`src/rtl/vn_mem_pkg.sv`:
```
// Shared definitions for the Von Neumann memory arbiter.
// Contents: requester port ids and the arbiter FSM state encoding.
package vn_mem_pkg;

  // Requester ids; also used as bit positions in request/grant vectors.
  localparam logic PORT_IF = 1'b0;
  localparam logic PORT_D  = 1'b1;

  typedef enum logic [1:0] {
    IDLE    = 2'd0,
    RESP_IF = 2'd1,
    RESP_D  = 2'd2
  } state_t;

endpackage

```
`src/rtl/rr_arbiter2.sv`:
```
// Two-way round-robin arbiter with a registered last-grant pointer.
// Ports:
//   clk, rst_n : clock, asynchronous active-low reset
//   i_req      : request bits, indexed by PORT_IF / PORT_D
//   i_update   : record the current grant as the last grant at the clock edge
//   o_grant    : one-hot (or zero) combinational grant
module rr_arbiter2
  import vn_mem_pkg::*;
(
  input  logic       clk,
  input  logic       rst_n,
  input  logic [1:0] i_req,
  input  logic       i_update,
  output logic [1:0] o_grant
);

  logic r_last_grant;
  logic w_pick_d;

  // On a tie the port that did not win last time is chosen.
  always_comb begin
    w_pick_d = i_req[PORT_D] & (~i_req[PORT_IF] | (r_last_grant == PORT_IF));
    o_grant          = 2'b00;
    o_grant[PORT_D]  = w_pick_d;
    o_grant[PORT_IF] = i_req[PORT_IF] & ~w_pick_d;
  end

  // Reset to DATA so the first tie goes to fetch.
  always_ff @(posedge clk or negedge rst_n) begin
    if (!rst_n) begin
      r_last_grant <= PORT_D;
    end else if (i_update) begin
      r_last_grant <= o_grant[PORT_D] ? PORT_D : PORT_IF;
    end
  end

endmodule

```
`src/rtl/vn_mem_arbiter.sv`:
```
// Shares a single-port synchronous memory between the fetch port (read-only)
// and the load/store port. One read in flight at most; writes complete in
// the accept cycle and never produce a response.
// Ports:
//   clk, rst_n                         : clock, asynchronous active-low reset
//   if_req_* / if_resp_*               : fetch request and read-response channels
//   d_req_* / d_resp_*                 : data request and load-response channels
//   mem_addr/rd_en/wr_en/wr_data       : memory command, valid in the accept cycle
//   mem_rd_data                        : memory read data, one cycle after rd_en
//   busy                               : read in flight or response pending
module vn_mem_arbiter
  import vn_mem_pkg::*;
#(
  parameter  int unsigned DATA_WIDTH = 32,
  parameter  int unsigned DATA_DEPTH = 1024,
  localparam int unsigned AW         = $clog2(DATA_DEPTH)
) (
  input  logic                  clk,
  input  logic                  rst_n,
  input  logic                  if_req_valid,
  output logic                  if_req_ready,
  input  logic [AW-1:0]         if_req_addr,
  output logic                  if_resp_valid,
  input  logic                  if_resp_ready,
  output logic [DATA_WIDTH-1:0] if_resp_data,
  input  logic                  d_req_valid,
  output logic                  d_req_ready,
  input  logic                  d_req_we,
  input  logic [AW-1:0]         d_req_addr,
  input  logic [DATA_WIDTH-1:0] d_req_wdata,
  output logic                  d_resp_valid,
  input  logic                  d_resp_ready,
  output logic [DATA_WIDTH-1:0] d_resp_data,
  output logic [AW-1:0]         mem_addr,
  output logic                  mem_rd_en,
  output logic                  mem_wr_en,
  output logic [DATA_WIDTH-1:0] mem_wr_data,
  input  logic [DATA_WIDTH-1:0] mem_rd_data,
  output logic                  busy
);

  state_t     r_state;
  state_t     w_state_nxt;
  logic       w_idle;
  logic [1:0] w_req;
  logic [1:0] w_grant;
  logic       w_rd_acc;

  // Requests are only visible to the arbiter in IDLE and out of reset, so
  // ready, enables and last-grant updates are all suppressed otherwise.
  assign w_idle = (r_state == IDLE) & rst_n;

  always_comb begin
    w_req          = 2'b00;
    w_req[PORT_IF] = if_req_valid & w_idle;
    w_req[PORT_D]  = d_req_valid & w_idle;
  end

  rr_arbiter2 u_arb (
    .clk      (clk),
    .rst_n    (rst_n),
    .i_req    (w_req),
    .i_update (|w_grant),
    .o_grant  (w_grant)
  );

  assign w_rd_acc = w_grant[PORT_IF] | (w_grant[PORT_D] & ~d_req_we);

  // Memory command mux and next-state logic.
  always_comb begin
    w_state_nxt  = r_state;
    if_req_ready = w_grant[PORT_IF];
    d_req_ready  = w_grant[PORT_D];
    mem_addr     = '0;
    mem_rd_en    = 1'b0;
    mem_wr_en    = 1'b0;
    mem_wr_data  = '0;

    if (w_grant[PORT_D]) begin
      mem_addr = d_req_addr;
      if (d_req_we) begin
        mem_wr_en   = 1'b1;
        mem_wr_data = d_req_wdata;
      end else begin
        mem_rd_en = 1'b1;
      end
    end else if (w_grant[PORT_IF]) begin
      mem_addr  = if_req_addr;
      mem_rd_en = 1'b1;
    end

    case (r_state)
      IDLE: begin
        if (w_rd_acc) begin
          w_state_nxt = w_grant[PORT_D] ? RESP_D : RESP_IF;
        end
      end
      RESP_IF: if (if_resp_ready) w_state_nxt = IDLE;
      RESP_D:  if (d_resp_ready)  w_state_nxt = IDLE;
      default: w_state_nxt = IDLE;
    endcase
  end

  // Read data stays stable in RESP_* because no new read is issued there.
  assign if_resp_valid = (r_state == RESP_IF);
  assign d_resp_valid  = (r_state == RESP_D);
  assign if_resp_data  = if_resp_valid ? mem_rd_data : '0;
  assign d_resp_data   = d_resp_valid  ? mem_rd_data : '0;
  assign busy          = (r_state != IDLE);

  always_ff @(posedge clk or negedge rst_n) begin
    if (!rst_n) begin
      r_state <= IDLE;
    end else begin
      r_state <= w_state_nxt;
    end
  end

endmodule

```
`config.mk`:
```
export PLATFORM = asap7
export DESIGN_NAME = vn_mem_arbiter
export DESIGN_NICKNAME = d
export VERILOG_FILES = /design/src/rtl/vn_mem_pkg.sv /design/src/rtl/rr_arbiter2.sv /design/src/rtl/vn_mem_arbiter.sv
export SDC_FILE = /design/constraint.sdc
export NUM_CORES = 1
export LEC_CHECK = 0
export BUFFER_PORTS_ARGS = -buffer_cell BUFx2_ASAP7_75t_R
export CORE_MARGIN = 1.2
export CORE_UTILIZATION = 32
export CORNER = BC
export DETAILED_ROUTE_END_ITERATION = 10
export GPL_TIMING_DRIVEN = 0
export HOLD_SLACK_MARGIN = 8.0
export PLACE_DENSITY_LB_ADDON = 0.08
export SKIP_CTS_REPAIR_TIMING = 1
export SLEW_MARGIN = 20
export SYNTH_ARGS = -nofsm -noshare
export SYNTH_HDL_FRONTEND = slang
export SYNTH_SLANG_ARGS = --single-unit
```
`constraint.sdc`:
```
# times in ps, capacitances in fF
create_clock -name clk -period 340 [get_ports clk]
set_input_delay 34 -clock clk [delete_from_list [all_inputs] [get_ports clk]]
set_output_delay 34 -clock clk [all_outputs]
set_load 1 [all_outputs]
```
; After elaboration in Yosys (flattened, before gate mapping)
; Index checks and enable logic that the tools add are counted.
[op_classes]
eq_ne = 5
bitwise_logic = 12
mux = 17
n_reduce_logical = 4
[op_table]
columns = op, count
row1 = 32-bit two-way mux, 4
row2 = 10-bit two-way mux, 2
row3 = 2-bit two-way mux, 4
row4 = 1-bit bitwise AND, 6
row5 = 1-bit two-way mux, 6
row6 = 2-bit one-hot mux with 3 select lines, 1
row7 = 2-bit by 1-bit != test with 1-bit output (second input constant), 2
row8 = 1-bit inverter, 4
row9 = 3-bit AND reduction, 1
row10 = 2-bit by 1-bit == test with 1-bit output (second input constant), 1
row11 = 2-bit == test (second input constant), 1
row12 = 2-bit logical NOT, 1
row13 = 2-bit != test (second input constant), 1
row14 = 1-bit bitwise OR, 2
row15 = 2-bit nonzero test, 1
row16 = 2-bit OR reduction, 1
[word_totals]
wordCells = 40
regBits = 3

; Longest topological paths before layout
; Gate-level depths: netlist of the first run.
[depth]
ltp_word = 11
mapped_depth = 6
depth_no_buf = 3

; By module
; Synthesis of the first run repeated with hierarchy kept, for this count alone.
[unflattened]
cells_unflattened = 159
hier_area_um2 = 14.784
[modules_own_cells]
columns = module, n_inst, area_per_inst_um2, cells_each
row1 = vn_mem_arbiter, 1, 13.822, 151
row2 = rr_arbiter2, 1, 0.962, 8

; Worst setup path before layout of the first run
; Ideal clock, no wire load.
[synth_path]
path_type = reg2out
from = register r_state[1]
to = output mem_wr_data[15]
path_slack_ps = 159.3
arrival_time_ps = 146.7
stages_incl_launch_ff = 7
path_cell_list = DFFASRHQNx1 BUFx6f AND3x1 OA211x2 BUFx6f BUFx6f AND3x2
[synth_via]
elab_chain_len = 7
word_cells_on_any_way = 8
cone_classes = mux: 1 / bitwise: 6 / reduce/logical: 1
[synth_rtl]
columns = element, line_no
row1 = start: declaration, vn_mem_arbiter.sv:42  ; state_t r_state;
row2 = start signal: assignment, vn_mem_arbiter.sv:115  ; r_state <= w_state_nxt;
row3 = 2-bit logical NOT *, vn_mem_arbiter.sv:51  ; assign w_idle = (r_state == IDLE) & rst_n;
row4 = 1-bit bitwise AND *, vn_mem_arbiter.sv:51
row5 = 1-bit bitwise AND, vn_mem_arbiter.sv:55  ; w_req[PORT_IF] = if_req_valid & w_idle;
row6 = 1-bit inverter, rr_arbiter2.sv:22  ; w_pick_d = i_req[PORT_D] & (~i_req[PORT_IF] | (r_last_grant == PORT_IF));
row7 = 1-bit bitwise OR, rr_arbiter2.sv:22
row8 = 1-bit bitwise AND *, rr_arbiter2.sv:22
row9 = 32-bit two-way mux *, vn_mem_arbiter.sv:79  ; if (w_grant[PORT_D]) begin
row10 = end: declaration, vn_mem_arbiter.sv:37  ; output logic [DATA_WIDTH-1:0] mem_wr_data,
; Mark *: on every way between the ends. The rest lies on a longest branch, timed or not.

; Worst setup path in the final report of the first run
[layout_path]
from = register r_state[1]
to = output mem_wr_data[16]
; Same word-level chain as after synthesis.

==> results.md, run 1 <==
- Outcome: finished, final reports clean
- Max stage delay on crit path: 41 ps
- Residual DRC: 0
- Pre-CTS setup slack: 142 ps
- Area delta synth->final: 110%
- Cells taking the most area after synthesis: AND3x1 (44%), AND3x2 (15%), BUFx2 (9.2%)
- Worst-path cell chain: BUFx6f, AND3x1, OA211x2, BUFx6f, BUFx6f, AND3x2, BUFx2
- Cell leakage power: 21.8 nW
- Routability cong.: 0.560
- Final Cycle Share: 66.6%
- Row Count: 24
- Max Cap Violations: 0
- Final nets: 457
- Mapped Area: 15.1 µm²
- Clock transition at path regs: 7 ps
- Core Area: 44.1 µm²
- Net Sw Power: 0.0968 mW
- Largest area contributor in the synthesized netlist: AND3x1
- H-tree level count: 1
- Final Max Slew Viols: 0
- Critical path class: register to primary output
- Post-Synthesis Cells: 156
- Min Hold Slack: 14.4 ps
- I/O pin count: 204
- Drt pass-1 iters: 4
- Tot Pwr: 0.228 mW
- VDD IR-drop max: 0.00140 V
- Ant diodes: 0
- Final Hold Viols: 0
- Internal power: 0.131 mW
- Cell family with the largest share of critical-path delay: buffers and inverters
- Routed via count: 2,563
- Slew HR: 89.4%
- Pwr per Cell Area: 7210 mW/mm²
- Initial DRC Count: 39
- Die footprint: 85.8 µm²
- Sw Ratio: 42.4%
- Setup TNS: 0 ps
- Reg2Reg Setup Slack: 184 ps
- Clk sinks: 3
- Die width: 9.26 µm
- Routed wire length: 808 µm
- CP Launch Type: register
- IO buf count: 202
- Vias in the first global route: 2,376
- Post-synthesis async set-or-reset flop share: 100%
- Avg Inst Size Synth: 0.0966 µm²
- Yosys reg bits: 3
- Most frequent cells after synthesis: AND3x1 (75), AND3x2 (22), BUFx2 (19)
- Top-area cell type share of the netlist area: 43.5%
- Reg power frac: 7.7%
- Crit path max fanout: 10
- Initial Utilization: 34.2%
- Slowest cell on the critical path: DFFASRHQNx1
- Top cell by count, worst path: BUFx6f
- Share of layout cells above drive strength 1: 71.2%
- Dominant register cell in the synthesized netlist: DFFASRHQNx1
- Clock Tree Buf Depth: 2
- Setup ws final: 114 ps
- TritonCTS Buffers: 3
- GRT overflow: 0
- Post-route ant nets: 0
- Die height: 9.26 µm
- Hold Path Class: primary input to asynchronous set/reset pin
- Fin crit period: 226 ps
- Most frequent cell after synthesis: AND3x1
- Wire per inst: 1.96 µm
- Unique masters post-synth: 16
- Critical path buffer and inverter count: 4
- Worst slew pin tran: 34.1 ps
- Root Buffer Master: BUFx2
- RSZ-0062 raised after global routing: no
- GRT Total Usage: 10.6%
- Skew final: 0.793 ps
- Final core utilization: 71.8%
- Final setup vio count: 0
- Largest net degree at the start of global routing: 11
- Yosys warnings: 1
- Seq/Total Area, Yosys: 7.54%
- CTS tree: built
- Combinational power share: 82.1%
- CP required: 306 ps
- Fmax: 4420 MHz
- Clock Power Share: 10.2%
- First-pass GRT wire length: 1190 µm
- Crit. End Element: primary output
- Clock latency on the worst-skew pair: 26 ps
- HPWL after detailed placement: 712 µm
- DR vias/cell: 6.21
- Crit path DAT: 192 ps
==> flip-flops by register name (all words and copies together), names as in the netlist <==
register,flops
r_state,2
u_arb.r_last_grant,1
==> layer usage <==
layer	wire, µm	global-route usage [%]
M2	242	19.4
M3	336	19.3
M4	117	5.39
M5	111	8.04
M6	0	0
M7	0	0
==> final timing paths <==
path                            cells after the start                from                 end
worst min-delay path                                2               rst_n          r_state[0]
worst max register to register                      6          r_state[1]  u_arb.r_last_grant
min in group clk                                    3       if_resp_ready          r_state[0]
worst max-delay path                                7          r_state[1]     mem_wr_data[16]
max in group asynchronous                           2               rst_n  u_arb.r_last_grant
worst min register to register                      2  u_arb.r_last_grant  u_arb.r_last_grant
==> through the flow <==
stage	area, µm²	instances
floorplan	15.2	158
global placement	31.3	408
detailed placement	31.3	408
CTS	31.6	412
global route	31.7	413
finish	31.7	413
==> worst register-to-register path, delay by kind of cell, from the launching register on <==
family	cells	stage delay [ps]
and+or+nand+nor	1	18
DFF	1	41
buffers and inverters	3	50
AOI/OAI and AO/OA	2	34
==> final cells by class <==
| class | instances | area (µm²) |
|---|---|---|
| fill | 294 | 12.4 |
| inverter | 8 | 0.350 |
| sequential | 3 | 1.14 |
| timing repair buffer | 203 | 14.8 |
| clock buffer | 4 | 0.292 |
| tap | 48 | 1.40 |
| tie | 3 | 0.131 |
| buffer | 25 | 2.43 |
| multi-input combinational | 119 | 11.1 |
==> layout by cell type, fill, tap and decap left out, drive strengths merged <==
| cell type | synthesis | routed |
|---|---|---|
| BUF | 25 | 232 |
| AO32 | 11 | 11 |
| OA211 | 1 | 1 |
| AO21 | 3 | 3 |
| AND3 | 97 | 97 |
| AND2 | 4 | 4 |
| NAND2 | 2 | 2 |
| TIEHI | 1 | 3 |
| DFFASRHQN | 3 | 3 |
| INV | 8 | 8 |
| AND4 | 1 | 1 |
==> logic make-up (layout without fill, tap and decap cells) <==
| logic type | after synthesis | in the layout | share of synthesized area, % |
|---|---|---|---|
| DFF | 3 | 3 | 7.54 |
| other | 1 | 3 | 0.290 |
| and+or+nand+nor | 104 | 104 | 62.6 |
| AOI/OAI and AO/OA | 15 | 15 | 11.1 |
| buffers and inverters | 33 | 240 | 18.5 |
==> power groups by stage <==
stage	Combinational [mW]	Sequential (mW)	Clock, mW
detailed placement	0.187	0.0177	0
global placement	0.186	0.0175	0
CTS	0.188	0.0176	0.0232
floorplan	0.107	0.0174	0
global route	0.196	0.0177	0.0247
finish	0.187	0.0175	0.0232
(Power assumes the default switching activity.)
==> run 2, diff against run 1 <==
Settings changed: ABC_AREA set to 1, CORE_UTILIZATION 32 to 33.
Clock period 340 ps to 220 ps, I/O delays scaled along.
==> run 2 against run 1 <==
  * Power rose by 49%
  * Largest power group unchanged
  * Register-to-register slack got worse by 120 ps
  * Critical path type unchanged
  * First-iteration DRC count fell by 10%
==> results.md, run 2 <==
- Main combinational cell family by area after synthesis: simple AND/OR/NAND/NOR gates
- Clock Tree Buf Depth: 2 (unchanged)
- Worst Reg-to-Reg Cells: 6 (unchanged)
- Die footprint: 94.4 µm² (+10%)
- Final Max Slew Viols: 0 (unchanged)
- Fmax: 4710 MHz
- First-pass GRT wire length: 1230 µm (+3.6%)
- Clock latency on the worst-skew pair: 25 ps (about the same)
- Adder-Cell Fraction of Synth Area: 0% (unchanged)
- Hold Path Class: primary input to register
- Commonest non-fill, non-tap cell in the layout: BUFx2
- Cells taking the most area after synthesis: AND3x1 (32%), AND4x1 (18%), NAND3x1 (9.1%)
- Largest net degree at the start of global routing: 11 (unchanged)
- Largest area contributor in the synthesized netlist: AND3x1
- Avg Inst Size Synth: 0.0975 µm² (+0.94%)
- DR vias/cell: 5.91 (-4.8%)
- Post-synthesis async set-or-reset flop share: 100% (unchanged)
- Area delta synth->final: 96.4%
- Mapped Area: 17.7 µm² (+17%)
- Crit path max fanout: 10 (unchanged)
- Reg2reg start: r_state[0]
- Fin crit period: 212 ps
- VDD IR-drop max: 0.00234 V (+67%)
- Dominant register cell in the synthesized netlist: DFFASRHQNx1
- TritonCTS Buffers: 3 (unchanged)
- Final nets: 486 (+6.3%)
- CP required: 198 ps (-108 ps)
- Yosys reg bits: 3 (unchanged)
- Drt pass-1 iters: 4 (unchanged)
- Die width: 9.71 µm (+4.9%)
- Root Buffer Master: BUFx2
- Crit path DAT: 190 ps (-2 ps)
- Simple logic cell fraction of the synthesized area: 65.1% (+2.5 points)
- Setup TNS: 0 ps (unchanged)
- HPWL after detailed placement: 704 µm (-1.2%)
- Max Cap Violations: 0 (unchanged)
- Post-route ant nets: 0 (unchanged)
- Die height: 9.71 µm (+4.9%)
- Clock transition at path regs: 7 ps (about the same)
- Number of flip-flops in the largest register: 2 (unchanged)
- Initial Utilization: 34.8% (+0.56 points)
- Hold path cells: 3
- Top-area cell type share of the netlist area: 32.2% (-11 points)
- FILL cells: 328 (+12%)
- Reg area: 1.14 µm² (unchanged)
- Initial DRC Count: 35 (-10%)
- GRT overflow: 0 (unchanged)
- Reg2Reg Setup Slack: 64 ps (-120 ps)
- XOR/XNOR share of the synthesized area: 0% (unchanged)
- Hold wc startpoint: if_resp_ready
- Worst slew pin tran: 56.8 ps (+22.7 ps)
- Outcome: finished, final reports clean
- Residual DRC: 0 (unchanged)
- Cell leakage power: 22.6 nW (+3.7%)
- CP Launch Type: register
- Vias in the first global route: 2,473 (+4.1%)
- Registers with the most flip-flops: r_state (2), u_arb.r_last_grant (1)
- Wire per inst: 1.79 µm (-8.7%)
- Routed via count: 2,635 (+2.8%)
- Routability cong.: 0.570 (+1.9%)
- Placed Area: 34.0 µm² (+8.6%)
- Reg2reg end: r_state[0]
- Skew final: 0.765 ps (-0.0281 ps)
- Crit. End Element: primary output
- Unique masters post-synth: 18 (+2)
- Clk sinks: 3 (unchanged)
- Most frequent cells after synthesis: AND3x1 (65), AND4x1 (32), BUFx2 (20), INVx1 (20), OAI21x1 (13)
- Most frequent cell after synthesis: AND3x1
- Slew HR: 82.3% (-7.1 points)
- I/O pin count: 204 (unchanged)
- Seq/Total Area, Yosys: 6.44% (-1.1 points)
- Yosys warnings: 1 (unchanged)
- WHS Endpoint: r_state[0]
- Final Cycle Share: 96.5%
- GRT Total Usage: 9.76% (-0.80 points)
- Core Area: 50.8 µm² (+15%)
- Compound-cell area share of the yosys netlist: 10.6% (-0.55 points)
- Critical path class: register to primary output
- IO buf count: 202 (unchanged)
- CTS tree: built
- Final Hold Viols: 0 (unchanged)
- RSZ-0062 raised after global routing: no
- Top reg by flops: r_state
- Routed wire length: 797 µm (-1.4%)
- Multi-input logic area: 13.4 µm² (+20%)
- Ant diodes: 0 (unchanged)
- Pwr per Cell Area: 9780 mW/mm² (+36%)
- Share of layout cells above drive strength 1: 61.2% (-10 points)
- Most frequent cells in the layout: BUFx2 (229), AND3x1 (65), AND4x1 (32)
- Cell area after layout: 34.7 µm² (+9.5%)
- Row Count: 26 (+8.3%)
- H-tree level count: 1 (unchanged)
- Final setup vio count: 0 (unchanged)
- Post-Synthesis Cells: 181 (+16%)
-- run 2: changes by cell type after synthesis, sizes merged, moves of 2 or more --
| cell | delta |
|---|---|
| BUF | +2 |
| NAND3 | +11 |
| AO32 | -11 |
| OAI21 | +13 |
| AND3 | -32 |
| NOR2 | +2 |
| AND2 | -4 |
| INV | +12 |
| NAND2 | +2 |
| AND4 | +31 |
| AO21 | -2 |
-- run 2: cell type report --
cell class	instances	share of cell area, %
Inverter	20	2.52
Tap cell	52	4.37
Timing Repair Buffer	207	43.6
Sequential cell	3	3.28
Tie cell	3	0.378
Multi-Input combinational cell	130	38.5
Buffer	27	6.52
Clock buffer	4	0.841
-- run 2: power by group --
part           total, mW  internal (mW)  switching, mW
Clock             0.0339         0.0237         0.0102
Combinational      0.280          0.135          0.145
Sequential        0.0250         0.0217        0.00328
-- run 2: cell families after synthesis --
| kind of cell | count (synthesis) |
|---|---|
| buffers and inverters | 47 |
| DFF | 3 |
| and+or+nand+nor | 114 |
| other | 1 |
| AOI/OAI and AO/OA | 16 |
-- run 2: worst max-delay path, cell delays in order (launching register included) --
cell and delay (ps):
DFFASRHQNx1 40, BUFx6f 19, NAND2x2 12, NOR2x2 22, NAND3x2 23, BUFx6f 20
OAI21x1 8, BUFx2 15
-- run 2: routing by layer --
metal  global-route usage, %  wire (µm)  vias to the layer above
M1                         -          -                     1073
M2                      18.2        242                     1185
M3                      17.1        339                      258
M4                      6.58        123                      119
M5                      6.48         92                        0
M6                         0          0                        0
M7                         0          0                        -
-- run 2: worst max path at each step --
| stage | start | to | slack, ps | depth (start not counted) |
|---|---|---|---|---|
| CTS | u_arb.r_last_grant | mem_addr[3] | 4 | 6 |
| detailed placement | u_arb.r_last_grant | mem_addr[3] | 32 | 6 |
| floorplan | u_arb.r_last_grant | mem_wr_data[0] | 55 | 4 |
| global route | r_state[0] | mem_rd_en | 1 | 7 |
| finish | r_state[0] | mem_addr[2] | 8 | 7 |
| global placement | u_arb.r_last_grant | mem_addr[2] | 33 | 6 |
-- run 2: metrics by stage --
stage / hold WS (ps) / instances / worst slack, ps / power, mW / utilization, %
after floorplan: -3.79 / 183 / 55.3 / 0.189 / -
after global placement: 19.3 / 437 / 33.4 / 0.303 / 66.9
after detailed placement: 19.5 / 437 / 32.0 / 0.304 / 66.9
after CTS: -9.16 / 441 / 4.25 / 0.338 / 67.5
after global routing: 14.3 / 446 / 1.10 / 0.355 / 68.3
final: 14.7 / 446 / 7.67 / 0.339 / 68.3
==> run 3, diff against run 2 <==
Settings changed: CTS_BUF_LIST set to BUFx4_ASAP7_75t_R.
Clock period 220 ps to 215 ps, I/O delays scaled along.
==> run 3 against run 2 <==
  * Power is 12% higher
  * Global-route usage hardly changed
  * Worst setup slack worse by 3.3 ps
  * Count of clock-buffer cells in the layout stayed put
  * Combinational power is 7.5% higher
==> results.md, run 3 (synthesized netlist as in run 2, its figures left out) <==
- DR vias/cell: 5.92 (+0.19%)
- Hold path cells: 3 (unchanged)
- Final setup vio count: 0 (unchanged)
- M4 WL: 123 µm (unchanged)
- Multi-input logic area: 13.4 µm² (+0.66%)
- Clock Tree Buf Depth: 2 (unchanged)
- Skew final: 0.588 ps (-0.178 ps)
- Fin crit period: 211 ps
- DP Cell Count: 437 (unchanged)
- Crit path DAT: 189 ps (about the same)
- Cell area after layout: 35.7 µm² (+3.1%)
- Routability cong.: 0.570 (unchanged)
- Clock transition at path regs: 7 ps (about the same)
- Setup ws final: 4.32 ps (-3.35 ps)
- Crit. End Element: primary output
- Final nets: 497 (+2.3%)
- Min Hold Slack: 12.4 ps (-2.30 ps)
- GRT overflow: 0 (unchanged)
- Slew HR: 84.8% (+2.5 points)
- Row Count: 26 (unchanged)
- Most frequent cells in the layout: BUFx2 (228), AND3x1 (65), AND4x1 (32)
- Commonest non-fill, non-tap cell in the layout: BUFx2
- Die height: 9.71 µm (unchanged)
- Wire per inst: 1.79 µm (+0.29%)
- Placed Area: 34.0 µm² (unchanged)
- Outcome: finished, final reports clean
- TritonCTS Buffers: 3 (unchanged)
- Core Area: 50.8 µm² (unchanged)
- Registers with the most flip-flops: r_state (2), u_arb.r_last_grant (1)
- Initial Utilization: 34.8% (unchanged)
- Finished Layout Cells: 457 (+2.5%)
- Residual DRC: 0 (unchanged)
- Max Cap Violations: 0 (unchanged)
- Cell leakage power: 23.4 nW (+3.4%)
- Top reg by flops: r_state
- Worst slew pin tran: 48.7 ps (-8.05 ps)
- H-tree level count: 1 (unchanged)
- Die footprint: 94.4 µm² (unchanged)
- Number of flip-flops in the largest register: 2 (unchanged)
- GRT Total Usage: 9.80% (+0.037 points)
- Area delta synth->final: 102%
- Pwr per Cell Area: 10,700 mW/mm² (+9.1%)
- Ant diodes: 0 (unchanged)
- Vias in the first global route: 2,492 (+0.77%)
- Final core utilization: 70.4% (+2.1 points)
- Routed via count: 2,705 (+2.7%)
- M3 WL: 348 µm (+2.7%)
- Pre-CTS setup slack: 27.5 ps (-4.50 ps)
- Final Hold Viols: 0 (unchanged)
- Reg2Reg Setup Slack: 69 ps (+6 ps)
- Fmax: 4750 MHz
- FILL cells: 321 (-2.1%)
- Routed wire length: 819 µm (+2.8%)
- RSZ-0062 raised after global routing: yes
- Hold Path Class: primary input to register
- Worst Reg-to-Reg Cells: 5 (-1)
- Reg2reg start: u_arb.r_last_grant
- I/O pin count: 204 (unchanged)
- Drt pass-1 iters: 4 (unchanged)
- M2 wire length: 252 µm (+4.1%)
- Clk sinks: 3 (unchanged)
- CTS tree: built
- WHS Endpoint: u_arb.r_last_grant
- Initial DRC Count: 44 (+26%)
- First-pass GRT wire length: 1240 µm (+0.57%)
- Tot Pwr: 0.381 mW (+12%)
- Reg area: 1.14 µm² (unchanged)
- Hold wc startpoint: if_req_valid
- Final Cycle Share: 98.0%
- Setup TNS: 0 ps (unchanged)
- CP Launch Type: register
- CP required: 194 ps (-5 ps)
- Clock latency on the worst-skew pair: 33 ps (+8 ps)
- Critical path class: register to primary output
- VDD IR-drop max: 0.00294 V (+25%)
- Crit path max fanout: 10 (unchanged)
- Final Max Slew Viols: 0 (unchanged)
- Die width: 9.71 µm (unchanged)
- Root Buffer Master: BUFx4
- Share of layout cells above drive strength 1: 62.0% (+0.81 points)
- Post-route ant nets: 0 (unchanged)
- IO buf count: 202 (unchanged)
- Largest net degree at the start of global routing: 11 (unchanged)
- HPWL after detailed placement: 704 µm (unchanged)
- Reg2reg end: u_arb.r_last_grant
-- run 3: layout make-up --
class	instances	area share [%]
Buffer	27	6.41
Clock buffer	4	1.14
Inverter	20	2.45
Multi-Input combinational cell	131	37.6
Sequential cell	3	3.18
Tap cell	52	4.24
Tie cell	3	0.367
Timing Repair Buffer	217	44.6
-- run 3: how the worst max path moves through the flow --
stage                             startpoint        endpoint  slack (ps)
after global placement    u_arb.r_last_grant     mem_addr[2]          29
after floorplan           u_arb.r_last_grant  mem_wr_data[0]          51
final                             r_state[0]     mem_addr[2]           4
after detailed placement  u_arb.r_last_grant     mem_addr[3]          27
after CTS                 u_arb.r_last_grant     mem_addr[3]          -8
after global routing              r_state[0]     mem_addr[2]          -2
-- run 3: power by group --
part | internal [mW] | switching (mW) | leakage (nW) | total [mW]
combinational | 0.148 | 0.153 | 22.7 | 0.301
sequential | 0.0222 | 0.00334 | 0.330 | 0.0256
clock | 0.0438 | 0.0108 | 0.304 | 0.0547
-- run 3: critical path, stage by stage (launching register included) --
cell and delay (ps):
DFFASRHQNx1 41, BUFx6f 19, NAND2x2 14, NOR2x2 16, NAND3x2 19, BUFx6f 20
OAI21x1 8, BUFx2 15
-- run 3: metal layers --
| layer | global-route usage, % | vias up | share of wire (%) |
|---|---|---|---|
| M7 | 0 | - | 0 |
| M6 | 0 | 0 | 0 |
| M5 | 6.48 | 0 | 11 |
| M4 | 6.58 | 120 | 15 |
| M3 | 17.2 | 255 | 42 |
| M2 | 18.2 | 1234 | 31 |
| M1 | - | 1096 | - |
